File: src/rtl/scope_pkg.sv
`default_nettype none
// scope_pkg: shared widths, colours and state encoding for the scope column writer.
// Revision: 1.0
package scope_pkg;

  localparam int X_W      = 10;
  localparam int Y_W      = 9;
  localparam int COL_W    = 12;
  localparam int SAMPLE_W = 8;
  localparam int VOLT_W   = 4;
  localparam int TENTH_W  = 4;

  localparam logic [COL_W-1:0] COL_BG    = 12'h000;
  localparam logic [COL_W-1:0] COL_AXIS  = 12'h0F0;
  localparam logic [COL_W-1:0] COL_TRACE = 12'h010;

  localparam logic [Y_W-1:0] AXIS_TOP = 9'd234;
  localparam logic [Y_W-1:0] AXIS_BOT = 9'd246;

  typedef enum logic [1:0] {
    ST_INIT  = 2'd0,
    ST_IDLE  = 2'd1,
    ST_CLEAR = 2'd2,
    ST_DRAW  = 2'd3
  } state_t;

endpackage
`default_nettype wire

File: src/rtl/scope_row_map.sv
`default_nettype none
// scope_row_map: maps a volts/tenths sample to the top row of its 13-row trace band.
// Revision: 1.0
module scope_row_map
  import scope_pkg::*;
#(
  parameter int BAND_H   = 13,
  parameter int BASE_ROW = 256
) (
  input  logic [SAMPLE_W-1:0] sample_data,
  output logic [Y_W-1:0]      top_row
);

  logic [VOLT_W-1:0]  volts;
  logic [VOLT_W-1:0]  v_sat;
  logic [TENTH_W-1:0] tenths;
  logic [1:0]         sub;
  logic [4:0]         band;
  logic [15:0]        offset;
  logic [15:0]        row_full;

  always_comb begin
    volts  = sample_data[7:4];
    tenths = sample_data[3:0];
    v_sat  = (volts > 4'd5) ? 4'd5 : volts;
    // Out-of-range tenths (10..15) fall into the upper sub-band.
    if (tenths <= 4'd3) begin
      sub = 2'd0;
    end else if (tenths <= 4'd6) begin
      sub = 2'd1;
    end else begin
      sub = 2'd2;
    end
    band     = ({1'b0, v_sat} * 5'd3) + {3'b000, sub};
    offset   = 16'(BAND_H) * {11'd0, band};
    row_full = 16'(BASE_ROW) - offset;
    top_row  = row_full[Y_W-1:0];
  end

endmodule
`default_nettype wire

File: src/rtl/scope_column_writer.sv
`default_nettype none
// scope_column_writer: redraws one frame-buffer column per vertical blank from a queued sample.
// Revision: 1.0
module scope_column_writer
  import scope_pkg::*;
#(
  parameter int H_PIX    = 640,
  parameter int V_PIX    = 480,
  parameter int BAND_H   = 13,
  parameter int BASE_ROW = 256
) (
  input  logic                clk,
  input  logic                rst,
  input  logic [SAMPLE_W-1:0] sample_data,
  input  logic                sample_valid,
  output logic                sample_ready,
  input  logic [1:0]          mode,
  input  logic                vblank_start,
  output logic                busy,
  output logic                fb_we,
  output logic [X_W-1:0]      fb_x,
  output logic [Y_W-1:0]      fb_y,
  output logic [COL_W-1:0]    fb_wdata
);

  localparam logic [X_W-1:0] X_LAST    = X_W'(H_PIX - 1);
  localparam logic [Y_W-1:0] Y_LAST    = Y_W'(V_PIX - 1);
  localparam logic [Y_W-1:0] BAND_LAST = Y_W'(BAND_H - 1);

  state_t              state, state_n;
  logic [X_W-1:0]      col_ptr, col_ptr_n;
  logic [X_W-1:0]      init_x, init_x_n;
  logic [Y_W-1:0]      row, row_n;
  logic                init_go, init_go_n;
  logic [SAMPLE_W-1:0] hold_data, hold_data_n;
  logic                hold_full, hold_full_n;
  logic                draw_en, draw_en_n;
  logic                done;
  logic                ready_n;
  logic                we_n;
  logic [X_W-1:0]      x_n;
  logic [Y_W-1:0]      y_n;
  logic [COL_W-1:0]    wdata_n;
  logic [Y_W-1:0]      top_row;

  scope_row_map #(
    .BAND_H   (BAND_H),
    .BASE_ROW (BASE_ROW)
  ) u_row_map (
    .sample_data (hold_data),
    .top_row     (top_row)
  );

  assign busy = (state != ST_IDLE);

  always_ff @(posedge clk) begin
    if (rst) begin
      state        <= ST_INIT;
      col_ptr      <= '0;
      init_x       <= '0;
      row          <= '0;
      init_go      <= 1'b0;
      hold_data    <= '0;
      hold_full    <= 1'b0;
      draw_en      <= 1'b0;
      sample_ready <= 1'b0;
      fb_we        <= 1'b0;
      fb_x         <= '0;
      fb_y         <= '0;
      fb_wdata     <= '0;
    end else begin
      state        <= state_n;
      col_ptr      <= col_ptr_n;
      init_x       <= init_x_n;
      row          <= row_n;
      init_go      <= init_go_n;
      hold_data    <= hold_data_n;
      hold_full    <= hold_full_n;
      draw_en      <= draw_en_n;
      sample_ready <= ready_n;
      fb_we        <= we_n;
      fb_x         <= x_n;
      fb_y         <= y_n;
      fb_wdata     <= wdata_n;
    end
  end

  always_comb begin
    state_n     = state;
    col_ptr_n   = col_ptr;
    init_x_n    = init_x;
    row_n       = row;
    init_go_n   = init_go;
    hold_data_n = hold_data;
    hold_full_n = hold_full;
    draw_en_n   = draw_en;
    done        = 1'b0;

    // Counters always name the pixel presented on fb_* while in that state.
    unique case (state)
      ST_INIT: begin
        if (!init_go) begin
          init_go_n = 1'b1;
        end else if (row == Y_LAST) begin
          row_n = '0;
          if (init_x == X_LAST) begin
            init_x_n = '0;
            state_n  = ST_IDLE;
          end else begin
            init_x_n = init_x + 1'b1;
          end
        end else begin
          row_n = row + 1'b1;
        end
      end
      ST_IDLE: begin
        if (vblank_start && hold_full) begin
          state_n   = ST_CLEAR;
          row_n     = '0;
          draw_en_n = (mode == 2'd0) || (mode == 2'd2);
        end
      end
      ST_CLEAR: begin
        if (row == Y_LAST) begin
          row_n = '0;
          if (draw_en) begin
            state_n = ST_DRAW;
          end else begin
            done = 1'b1;
          end
        end else begin
          row_n = row + 1'b1;
        end
      end
      ST_DRAW: begin
        if (row == BAND_LAST) begin
          done = 1'b1;
        end else begin
          row_n = row + 1'b1;
        end
      end
      default: state_n = ST_INIT;
    endcase

    if (done) begin
      state_n     = ST_IDLE;
      row_n       = '0;
      hold_full_n = 1'b0;
      col_ptr_n   = (col_ptr == X_LAST) ? '0 : col_ptr + 1'b1;
    end

    if (sample_valid && sample_ready) begin
      hold_full_n = 1'b1;
      hold_data_n = sample_data;
    end

    ready_n = (state_n != ST_INIT) && !hold_full_n;
  end

  always_comb begin
    we_n    = 1'b0;
    x_n     = '0;
    y_n     = '0;
    wdata_n = COL_BG;
    unique case (state_n)
      ST_INIT: begin
        if (init_go_n) begin
          we_n = 1'b1;
          x_n  = init_x_n;
          y_n  = row_n;
        end
      end
      ST_CLEAR: begin
        we_n    = 1'b1;
        x_n     = col_ptr_n;
        y_n     = row_n;
        wdata_n = ((row_n >= AXIS_TOP) && (row_n <= AXIS_BOT)) ? COL_AXIS : COL_BG;
      end
      ST_DRAW: begin
        we_n    = 1'b1;
        x_n     = col_ptr_n;
        y_n     = top_row + row_n;
        wdata_n = COL_TRACE;
      end
      default: begin
        we_n = 1'b0;
      end
    endcase
  end

endmodule
`default_nettype wire

File: config.mk
export PLATFORM = ihp-sg13g2
export DESIGN_NAME = scope_column_writer
export DESIGN_NICKNAME = d
export VERILOG_FILES = /design/src/rtl/scope_pkg.sv /design/src/rtl/scope_row_map.sv /design/src/rtl/scope_column_writer.sv
export SDC_FILE = /design/constraint.sdc
export NUM_CORES = 1
export LEC_CHECK = 0
export ABC_AREA = 1
export BUFFER_PORTS_ARGS = -buffer_cell sg13g2_buf_2
export CAP_MARGIN = 20
export CELL_PAD_IN_SITES_DETAIL_PLACEMENT = 1
export CELL_PAD_IN_SITES_GLOBAL_PLACEMENT = 1
export CORE_AREA = 18 18 156 159
export DETAILED_ROUTE_END_ITERATION = 10
export DIE_AREA = 0 0 174 177
export PLACE_DENSITY_LB_ADDON = 0.1
export SYNTH_ARGS = -nofsm -noshare
export SYNTH_HDL_FRONTEND = slang
export SYNTH_HIERARCHICAL = 1
export SYNTH_SLANG_ARGS = --single-unit
export TNS_END_PERCENT = 30
File: constraint.sdc
create_clock -name clk -period 2.15 [get_ports clk]
set_input_delay 0.43 -clock clk [delete_from_list [all_inputs] [get_ports clk]]
set_output_delay 0.43 -clock clk [all_outputs]
set_load 0.01 [all_outputs]
Word level (Yosys, flattened, before mapping):

Cells that the tools add are included.
W data, S select, Z words.

* $add $sub $neg: 6
* multiply operators: 2
* magnitude comparators: 5
* equal/unequal tests: 11
* mux-type cells: 38
* reduce and logical (&&, ||, !) cells: 12

Operators with widths (count)
* $mux W10: 7
* $mux W9: 6
* $pmux W9 S4: 1
* $pmux W9 S3: 1
* $add A10 B1 Y10 const B: 2
* $eq A10 B10 Y1 const B: 2
* $pmux W10 S2: 1
* $mux W2: 9
* $pmux W8 S2: 1
* $eq A2 B2 Y1 const B: 5
* $add A9 B1 Y9 const B: 1
* $add A9 B9 Y9: 1
* $eq A9 B4 Y1 const B: 1
* $eq A9 B9 Y1 const B: 1
* $ge A9 B8 Y1 const B: 1
* $le A9 B8 Y1 const B: 1
* $mul A4 B5 Y9 const A: 1
* $sub A9 B9 Y9 const A: 1
* $mux W8: 1
* $mux W1: 7
* $logic_not A2 Y1: 3
* $pmux W2 S3: 1
* $add A5 B2 Y5: 1
* $mul A4 B2 Y5 const B: 1
* 13 further kinds: 17

* bits in registers: 75
* bits of input ports: 14
* output and inout port bits: 34
* logic and storage cells: 87

Logic depth before layout (Yosys ltp):

Gate-level depths: netlist of run 1.

* word-level depth: 9
* gate-level depth with buffers: 30
* mapped depth without buffers: 30

By module:

The synthesis of run 1 kept the hierarchy.

By module, submodules not included
* scope_column_writer: instances 1, cells each 473, area each 6733.0 µm², sequential area each 3184.3 µm²
* scope_row_map: instances 1, cells each 125, area each 1088.6 µm², sequential area each 0.0 µm²

Worst setup path before layout of run 1:

OpenSTA, ideal clock, no wires.

* kind: register -> register
* start: reg hold_data[5]
* end: reg fb_y[7]
* library setup time: 0.126 ns
* data arrival time: 1.939 ns
* data required time: 2.024 ns
* slack: 0.085 ns
* cell stages (with the launch flop): 26
* buffers on the path: 0
* clock period less this slack: 2.065 ns
* path through: dfrbpq_1 > inv_1 > nand3_1 > a21oi_2 > inv_1 > nand2_1 > nand3_1 > a21oi_1 > inv_1 > nand3_1 > nand2_2 > a21oi_1 > nand2_2 > a21oi_1 > a21oi_1 > inv_1 > nand3_1 > nand2_1 > inv_1 > nand2_1 > nand3_1 > nand2_1 > nand2_1 > nand2_1 > nand2_1 > a21oi_1

* cells in the longest elaborated chain, start to end: 8

RTL lines
* start: declaration: line scope_column_writer.sv:35 `logic [SAMPLE_W-1:0] hold_data, hold_data_n;`
* start signal: assignment: line scope_column_writer.sv:77 `hold_data <= hold_data_n;`
* $gt A4 B3 Y1: line scope_row_map.sv:25 `v_sat = (volts > 4'd5) ? 4'd5 : volts;`
* $mux W4 *: line scope_row_map.sv:25
* $mul A4 B2 Y5 *: line scope_row_map.sv:34 `band = ({1'b0, v_sat} * 5'd3) + {3'b000, sub};`
* $add A5 B2 Y5 *: line scope_row_map.sv:34
* $mul A4 B5 Y9 *: line scope_row_map.sv:35 `offset = 16'(BAND_H) * {11'd0, band};`
* $sub A9 B9 Y9 *: line scope_row_map.sv:36 `row_full = 16'(BASE_ROW) - offset;`
* named net top_row[5]: line scope_column_writer.sv:44 `logic [Y_W-1:0] top_row;`
* $add A9 B9 Y9 *: line scope_column_writer.sv:182 `y_n = top_row + row_n;`
* $pmux W9 S3 *: line scope_column_writer.sv:165 `unique case (state_n)`
* end signal: assignment: line scope_column_writer.sv:83 `fb_y <= y_n;`
* end: declaration: line scope_column_writer.sv:22 `output logic [Y_W-1:0] fb_y,`

The timed path passes the listed nets; every way through them passes the cells marked *.
A chain may end at the register's enable or synchronous reset.

Worst setup path in the final report of run 1:

* start: reg hold_data[6]
* end: reg fb_y[8]

Same word-level chain as after synthesis.

==> key figures, run 1 <==
Floorplan
  – Placement row count: 37
  – Width of the die: 174 um
  – CORE AREA: 0.0193 sq mm
  – Boundary pin count: 48
  – Initial Util: 0.406
  – Num tapcells: 0
  – Die H: 177 um
  – DIE AREA: 0.0308 sq mm

Layout
  – Area growth, synth to finish: 32.0%
  – Commonest non-fill, non-tap cell in the layout: buf_1
  – Number of antenna diodes: 0
  – Final core utilization: 0.536
  – Share of cells above drive strength 1: 0.222
  – Nets@finish: 837
  – Finished Cell Area: 0.0103 sq mm
  – Fillers: 1433
  – Most frequent cells in the layout: buf_1, inv_1, nand2_1

Synthesis
  – Post-synthesis simple-gate area fraction: 0.337
  – Yosys cell types: 35
  – Dominant synthesized flop cell: dfrbpq_1
  – Mapped Area: 0.00782 sq mm
  – Sequential element share of the synthesized area: 0.407
  – Main combinational cell family by area after synthesis: simple AND/OR/NAND/NOR gates
  – Compound-Gate Fraction of Synth Area: 0.129
  – Synth warn: 4
  – Syn avg cell area: 13.1 sq um
  – Xor/xnor share of the synthesized area: 0.0371
  – Post-synthesis mux area share: 0
  – Syn Inst Count: 598
  – Flops & latches, synth: 65

Run
  – Max_cap viols: 0

STA
  – Max-fanout violation count: 1
  – Actual slew at the worst max-slew pin: 328 ps
  – Max Freq: 424 MHz
  – Final worst path period need: 2360 ps
  – Relative slew slack: 0.869
  – Final Hold Viols: 0
  – Post-route worst setup slack: -207 ps
  – Final slew viol count: 0
  – Endpoints failing setup: 4
  – RSZ-0062 raised after global routing: yes
  – Sum Neg Setup Slack: -736 ps
  – Final worst hold slack: 282 ps
  – Final worst path period share: 1.10
  – Layout Skew: 9.50 ps

Detailed routing
  – Routed Antenna Nets: 0
  – Metal4 wire len: 117 um
  – Pre-antenna DRT Iters: 4
  – # DRC: 0
  – DR top layer: Metal4
  – Metal3 WL post-DR: 7240 um
  – WL per Instance: 20.7 um
  – Metal2 WL: 9910 um
  – Vias: 4286
  – Vias per inst: 5.13
  – DRT iter0 DRCs: 146
  – Final WL: 17300 um

Worst hold path
  – WHS Path Cells: 2
  – HP Class: input pin to flip-flop
  – WHS Endpoint: draw_en$_SDFFE_PP0P_
  – HP Start: mode[0]

Clock tree
  – Hold Buf Count CTS: 0
  – Max Buffers Root-to-Sink: 2
  – Clock Latency Late Sink: 300 ps
  – Reg clk slew, reported paths: 30 ps
  – CTS sink cnt: 65
  – Total CTS buffers: 17
  – H-tree depth: 4
  – Root Driver: buf_8
  – CTS tree: built

GRT
  – Grt ovf: 0
  – First-pass GRT wire length: 27700 um
  – Initial antenna violation count: 0
  – Largest net degree at the start of global routing: 17
  – Gr usage total: 0.0778
  – Vias in the first global route: 4592

Placement
  – Global placer's final weighted congestion: 0.495
  – Placed inst area: 0.00908 sq mm
  – IO buf count: 38
  – Detailed placement HPWL: 13300 um

Critical path
  – R2R cell count: 25
  – Worst endpoint required time: 2320 ps
  – R2R setup slack: -210 ps
  – Critical path type: flip-flop to flip-flop
  – Crit Reg-Reg Startpoint: hold_data[6]$_SDFFE_PP0P_
  – CP arrival: 2530 ps
  – Crit start category: flip-flop
  – Worst setup EP type: flip-flop
  – Worst-path fanout max: 3
  – Reg2reg end: fb_y[8]$_SDFF_PP0_

Outcome
  – Status: complete, but fails checks
  – Failing checks: max-fanout violations, negative setup slack

Power and ir drop
  – Leakage: 523 nW
  – IR drop worst, VDD: 0.00938 V
  – Pwr Density: 331 mW/mm^2
  – Overall Power: 0.00341 W
critical path, cell delays in order, from the launching register on:
cell,delay [ps]
dfrbpq_2,190
nor2_2,80
nand3_1,130
buf_1,110
nand2_1,60
nand2_1,90
nand2_2,60
nor2_1,60
nand2_2,50
nor2b_2,140
nand4_1,150
nand2_1,90
nand2_1,80
nor2_2,70
nand2_2,70
buf_1,80
a22oi_1,90
nor2b_2,50
inv_2,40
xnor2_1,100
nand3_1,130
nand2_2,60
nand3_1,90
nand2_2,50
nand2_2,50
a21oi_2,50
registers in the layout, indices dropped and copies added (netlist names):
register      cells
row               9
hold_full         1
fb_wdata          2
sample_ready      1
init_go           1
fb_x             10
fb_y              9
init_x           10
state             2
col_ptr          10
draw_en           1
fb_we             1
hold_data         8
cells in the mapped netlist (all sizes together), types with 2 or more instances:
cell	count	area [sq um]
a21oi	71	671
a22oi	8	86.8
and2	7	63.5
buf	18	187
dfrbpq	65	3180
inv	83	472
nand2	132	1090
nand2b	16	156
nand3	39	354
nand3b	5	63.5
nand4	5	54.4
nor2	74	610
nor2b	9	92.5
nor3	12	116
nor4	2	21.8
o21ai	25	227
xnor2	15	218
xor2	5	72.6
power breakdown:
| part | total, W | switching [W] | internal (W) |
|---|---|---|---|
| Combinational | 0.000137 | 0.0000903 | 0.0000467 |
| Sequential | 0.00167 | 0.0000113 | 0.00166 |
| Clock | 0.00161 | 0.000473 | 0.00113 |
how the worst max path moves through the flow:
stage	startpoint	to	slack (ps)	cells after the start
2_1_floorplan	hold_data[5]$_SDFFE_PP0P_	fb_y[7]$_SDFF_PP0_	80	25
3_3_place_gp	hold_data[5]$_SDFFE_PP0P_	fb_y[7]$_SDFF_PP0_	-120	25
3_5_place_dp	hold_data[5]$_SDFFE_PP0P_	fb_y[7]$_SDFF_PP0_	-240	25
4_1_cts	hold_data[2]$_SDFFE_PP0P_	fb_y[7]$_SDFF_PP0_	-100	27
5_1_grt	hold_data[6]$_SDFFE_PP0P_	fb_y[8]$_SDFF_PP0_	-430	26
6_report	hold_data[6]$_SDFFE_PP0P_	fb_y[8]$_SDFF_PP0_	-210	25
cell families (layout without fill, tap and decap cells):
kind of cell / count (synthesis) / count (layout)
and+or+nand+nor: 302 / 302
AOI/OAI and AO/OA: 106 / 106
buffers and inverters: 103 / 270
DFF: 65 / 65
xor gates and xnor gates: 20 / 20
other: 2 / 73
layer usage:
metal | vias up | track usage
Metal1 | 2348 | -
Metal2 | 1909 | 0.203
Metal3 | 29 | 0.119
Metal4 | 0 | 0
Metal5 | - | 0
metrics by stage:
stage | cells | setup WS [ps]
6_report | 836 | -207
3_5_place_dp | 771 | -241
5_1_grt | 836 | -429
3_3_place_gp | 771 | -121
2_1_floorplan | 669 | 84.8
4_1_cts | 824 | -95.2
area by class of cell:
type	instances	area (sq um)	share of cell area
Sequential cell	65	3200	0.310
Multi-Input combinational cell	428	4070	0.394
Clock inverter	15	81.6	0.00791
Tie cell	73	530	0.0513
Timing Repair Buffer	155	1210	0.117
Inverter	83	488	0.0473
Clock buffer	17	749	0.0726
timing repair:
action                     in CTS  in global routing
resized for setup              29                 21
setup buffers                  21                 12
setup endpoints to repair       5                  9
pin swaps                      22                 20
Power figures use the tool's default switching activity.
==> run 2, diff against run 1 <==
Settings changed: CORE_AREA 18 18 156 159 to 20 20 158 161, DIE_AREA 0 0 174 177 to 0 0 178 181.
==> key figures, run 2 (synthesis results as in run 1) <==
Outcome
  – Status: complete, but fails checks
  – Failing checks: max-fanout violations, negative setup slack

Critical path
  – Worst-path fanout max: 6
  – Crit path largest cell delay: 200 ps
  – Crit start category: flip-flop
  – Worst setup EP type: flip-flop
  – Top cell by count, worst path: nand2_2
  – Critical path type: flip-flop to flip-flop
  – Worst endpoint required time: 2360 ps
  – R2R cell count: 26
  – CP arrival: 2570 ps
  – Crit path max-delay cell type: dfrbpq_2

GRT
  – Initial antenna violation count: 0
  – Grt ovf: 0
  – Largest net degree at the start of global routing: 17
  – Vias in the first global route: 4576
  – Gr usage total: 0.0755
  – First-pass GRT wire length: 28500 um

Clock tree
  – CTS sink cnt: 65
  – Root Driver: buf_4
  – H-tree depth: 4
  – CTS tree: built
  – Total CTS buffers: 17
  – Reg clk slew, reported paths: 30 ps
  – Clock Latency Late Sink: 340 ps
  – Max Buffers Root-to-Sink: 2

Layout
  – Final core utilization: 0.530
  – Share of cells above drive strength 1: 0.212
  – Fillers: 1429
  – Finished Cell Area: 0.00994 sq mm
  – Most frequent cells in the layout: buf_1, inv_1, nand2_1
  – Nets@finish: 833
  – Area growth, synth to finish: 27.1%
  – Number of antenna diodes: 0
  – Commonest non-fill, non-tap cell in the layout: buf_1
  – Regs by FF count: col_ptr: 10 flops, fb_x: 10 flops, init_x: 10 flops

Run
  – Max_cap viols: 0

Floorplan
  – Initial Util: 0.417
  – Width of the die: 178 um
  – Die H: 181 um
  – DIE AREA: 0.0322 sq mm
  – Num tapcells: 0
  – Placement row count: 36
  – CORE AREA: 0.0187 sq mm
  – Boundary pin count: 48

Power and ir drop
  – Pwr Density: 278 mW/mm^2
  – IR drop worst, VDD: 0.00544 V
  – Leakage: 503 nW

Detailed routing
  – Vias: 4273
  – Pre-antenna DRT Iters: 4
  – Vias per inst: 5.14
  – DRT iter0 DRCs: 177
  – Final WL: 17600 um
  – WL per Instance: 21.2 um
  – Routed Antenna Nets: 0
  – # DRC: 0

Placement
  – IO buf count: 38
  – Global placer's final weighted congestion: 0.522
  – Placed inst area: 0.00910 sq mm
  – Worst slack, placed: -240 ps
  – Detailed placement HPWL: 14100 um

STA
  – Layout Skew: 5.13 ps
  – Final worst path period share: 1.10
  – Relative slew slack: 0.887
  – Final slew viol count: 0
  – Post-route worst setup slack: -205 ps
  – Actual slew at the worst max-slew pin: 284 ps
  – Endpoints failing setup: 4
  – Final Hold Viols: 0
  – RSZ-0062 raised after global routing: yes
  – Max Freq: 425 MHz
  – Final worst hold slack: 236 ps
  – Final worst path period need: 2350 ps
  – Max-fanout violation count: 1

Worst hold path
  – WHS Path Cells: 2
  – HP Class: input pin to flip-flop
-- run 2: cell count changes in the layout (fill, tap and decap cells not counted), sizes merged --
cell,delta
buf,-4
-- run 2: through the flow --
stage                     setup TNS, ps  power, W  std cells
final                              -742   0.00277        832
after global routing              -1860   0.00286        832
after CTS                          -483   0.00279        827
after detailed placement           -713   0.00181        771
after global placement             -148   0.00181        771
after floorplan                       0   0.00177        669
-- run 2: what timing repair did --
action | 4_1_cts | 5_1_grt
hold buffers | 0 | 0
gates resized for setup | 26 | 15
setup endpoints to repair | 5 | 12
setup buffers | 24 | 5
pin swaps | 26 | 18
-- run 2: final cells by class --
cell class,instances,area (sq um),share of cell area
repair buffers,151,1210,0.122
clock inverters,15,81.6,0.00821
multi-input cells,428,4050,0.407
tie cells,73,530,0.0533
inverters,83,484,0.0487
flip-flops and latches,65,3190,0.321
clock buffers,17,392,0.0394
-- run 2: per-layer routing --
metal / track usage / vias up / wire [um] / share of wire
Metal2: 0.193 / 1881 / 10000 / 0.57
Metal3: 0.117 / 50 / 7420 / 0.42
Metal4: 0 / 0 / 192 / 0.011
Metal1: - / 2342 / - / -
Metal5: 0 / - / 0 / 0
-- run 2: worst max-delay path, delay by kind of cell (launching register included) --
kind,cells,cell delay (ps)
and+or+nand+nor,16,1290
buffers and inverters,6,440
AOI/OAI and AO/OA,3,210
DFF,1,200
xor gates and xnor gates,1,100
-- run 2: path summary, 6_finish.rpt --
| kind | slack, ps | start | end |
|---|---|---|---|
| max | -200 | hold_data[7]$_SDFFE_PP0P_ | fb_y[8]$_SDFF_PP0_ |
| min | 240 | mode[0] | draw_en$_SDFFE_PP0P_ |
| max reg2reg | -200 | hold_data[7]$_SDFFE_PP0P_ | fb_y[8]$_SDFF_PP0_ |
| min reg2reg | 340 | init_x[6]$_SDFF_PP0_ | init_x[6]$_SDFF_PP0_ |
-- run 2: power by group --
part	internal (W)	switching, W
clock network	0.000581	0.000380
registers	0.00166	0.0000118
logic	0.0000453	0.0000895
total	0.00228	0.000481
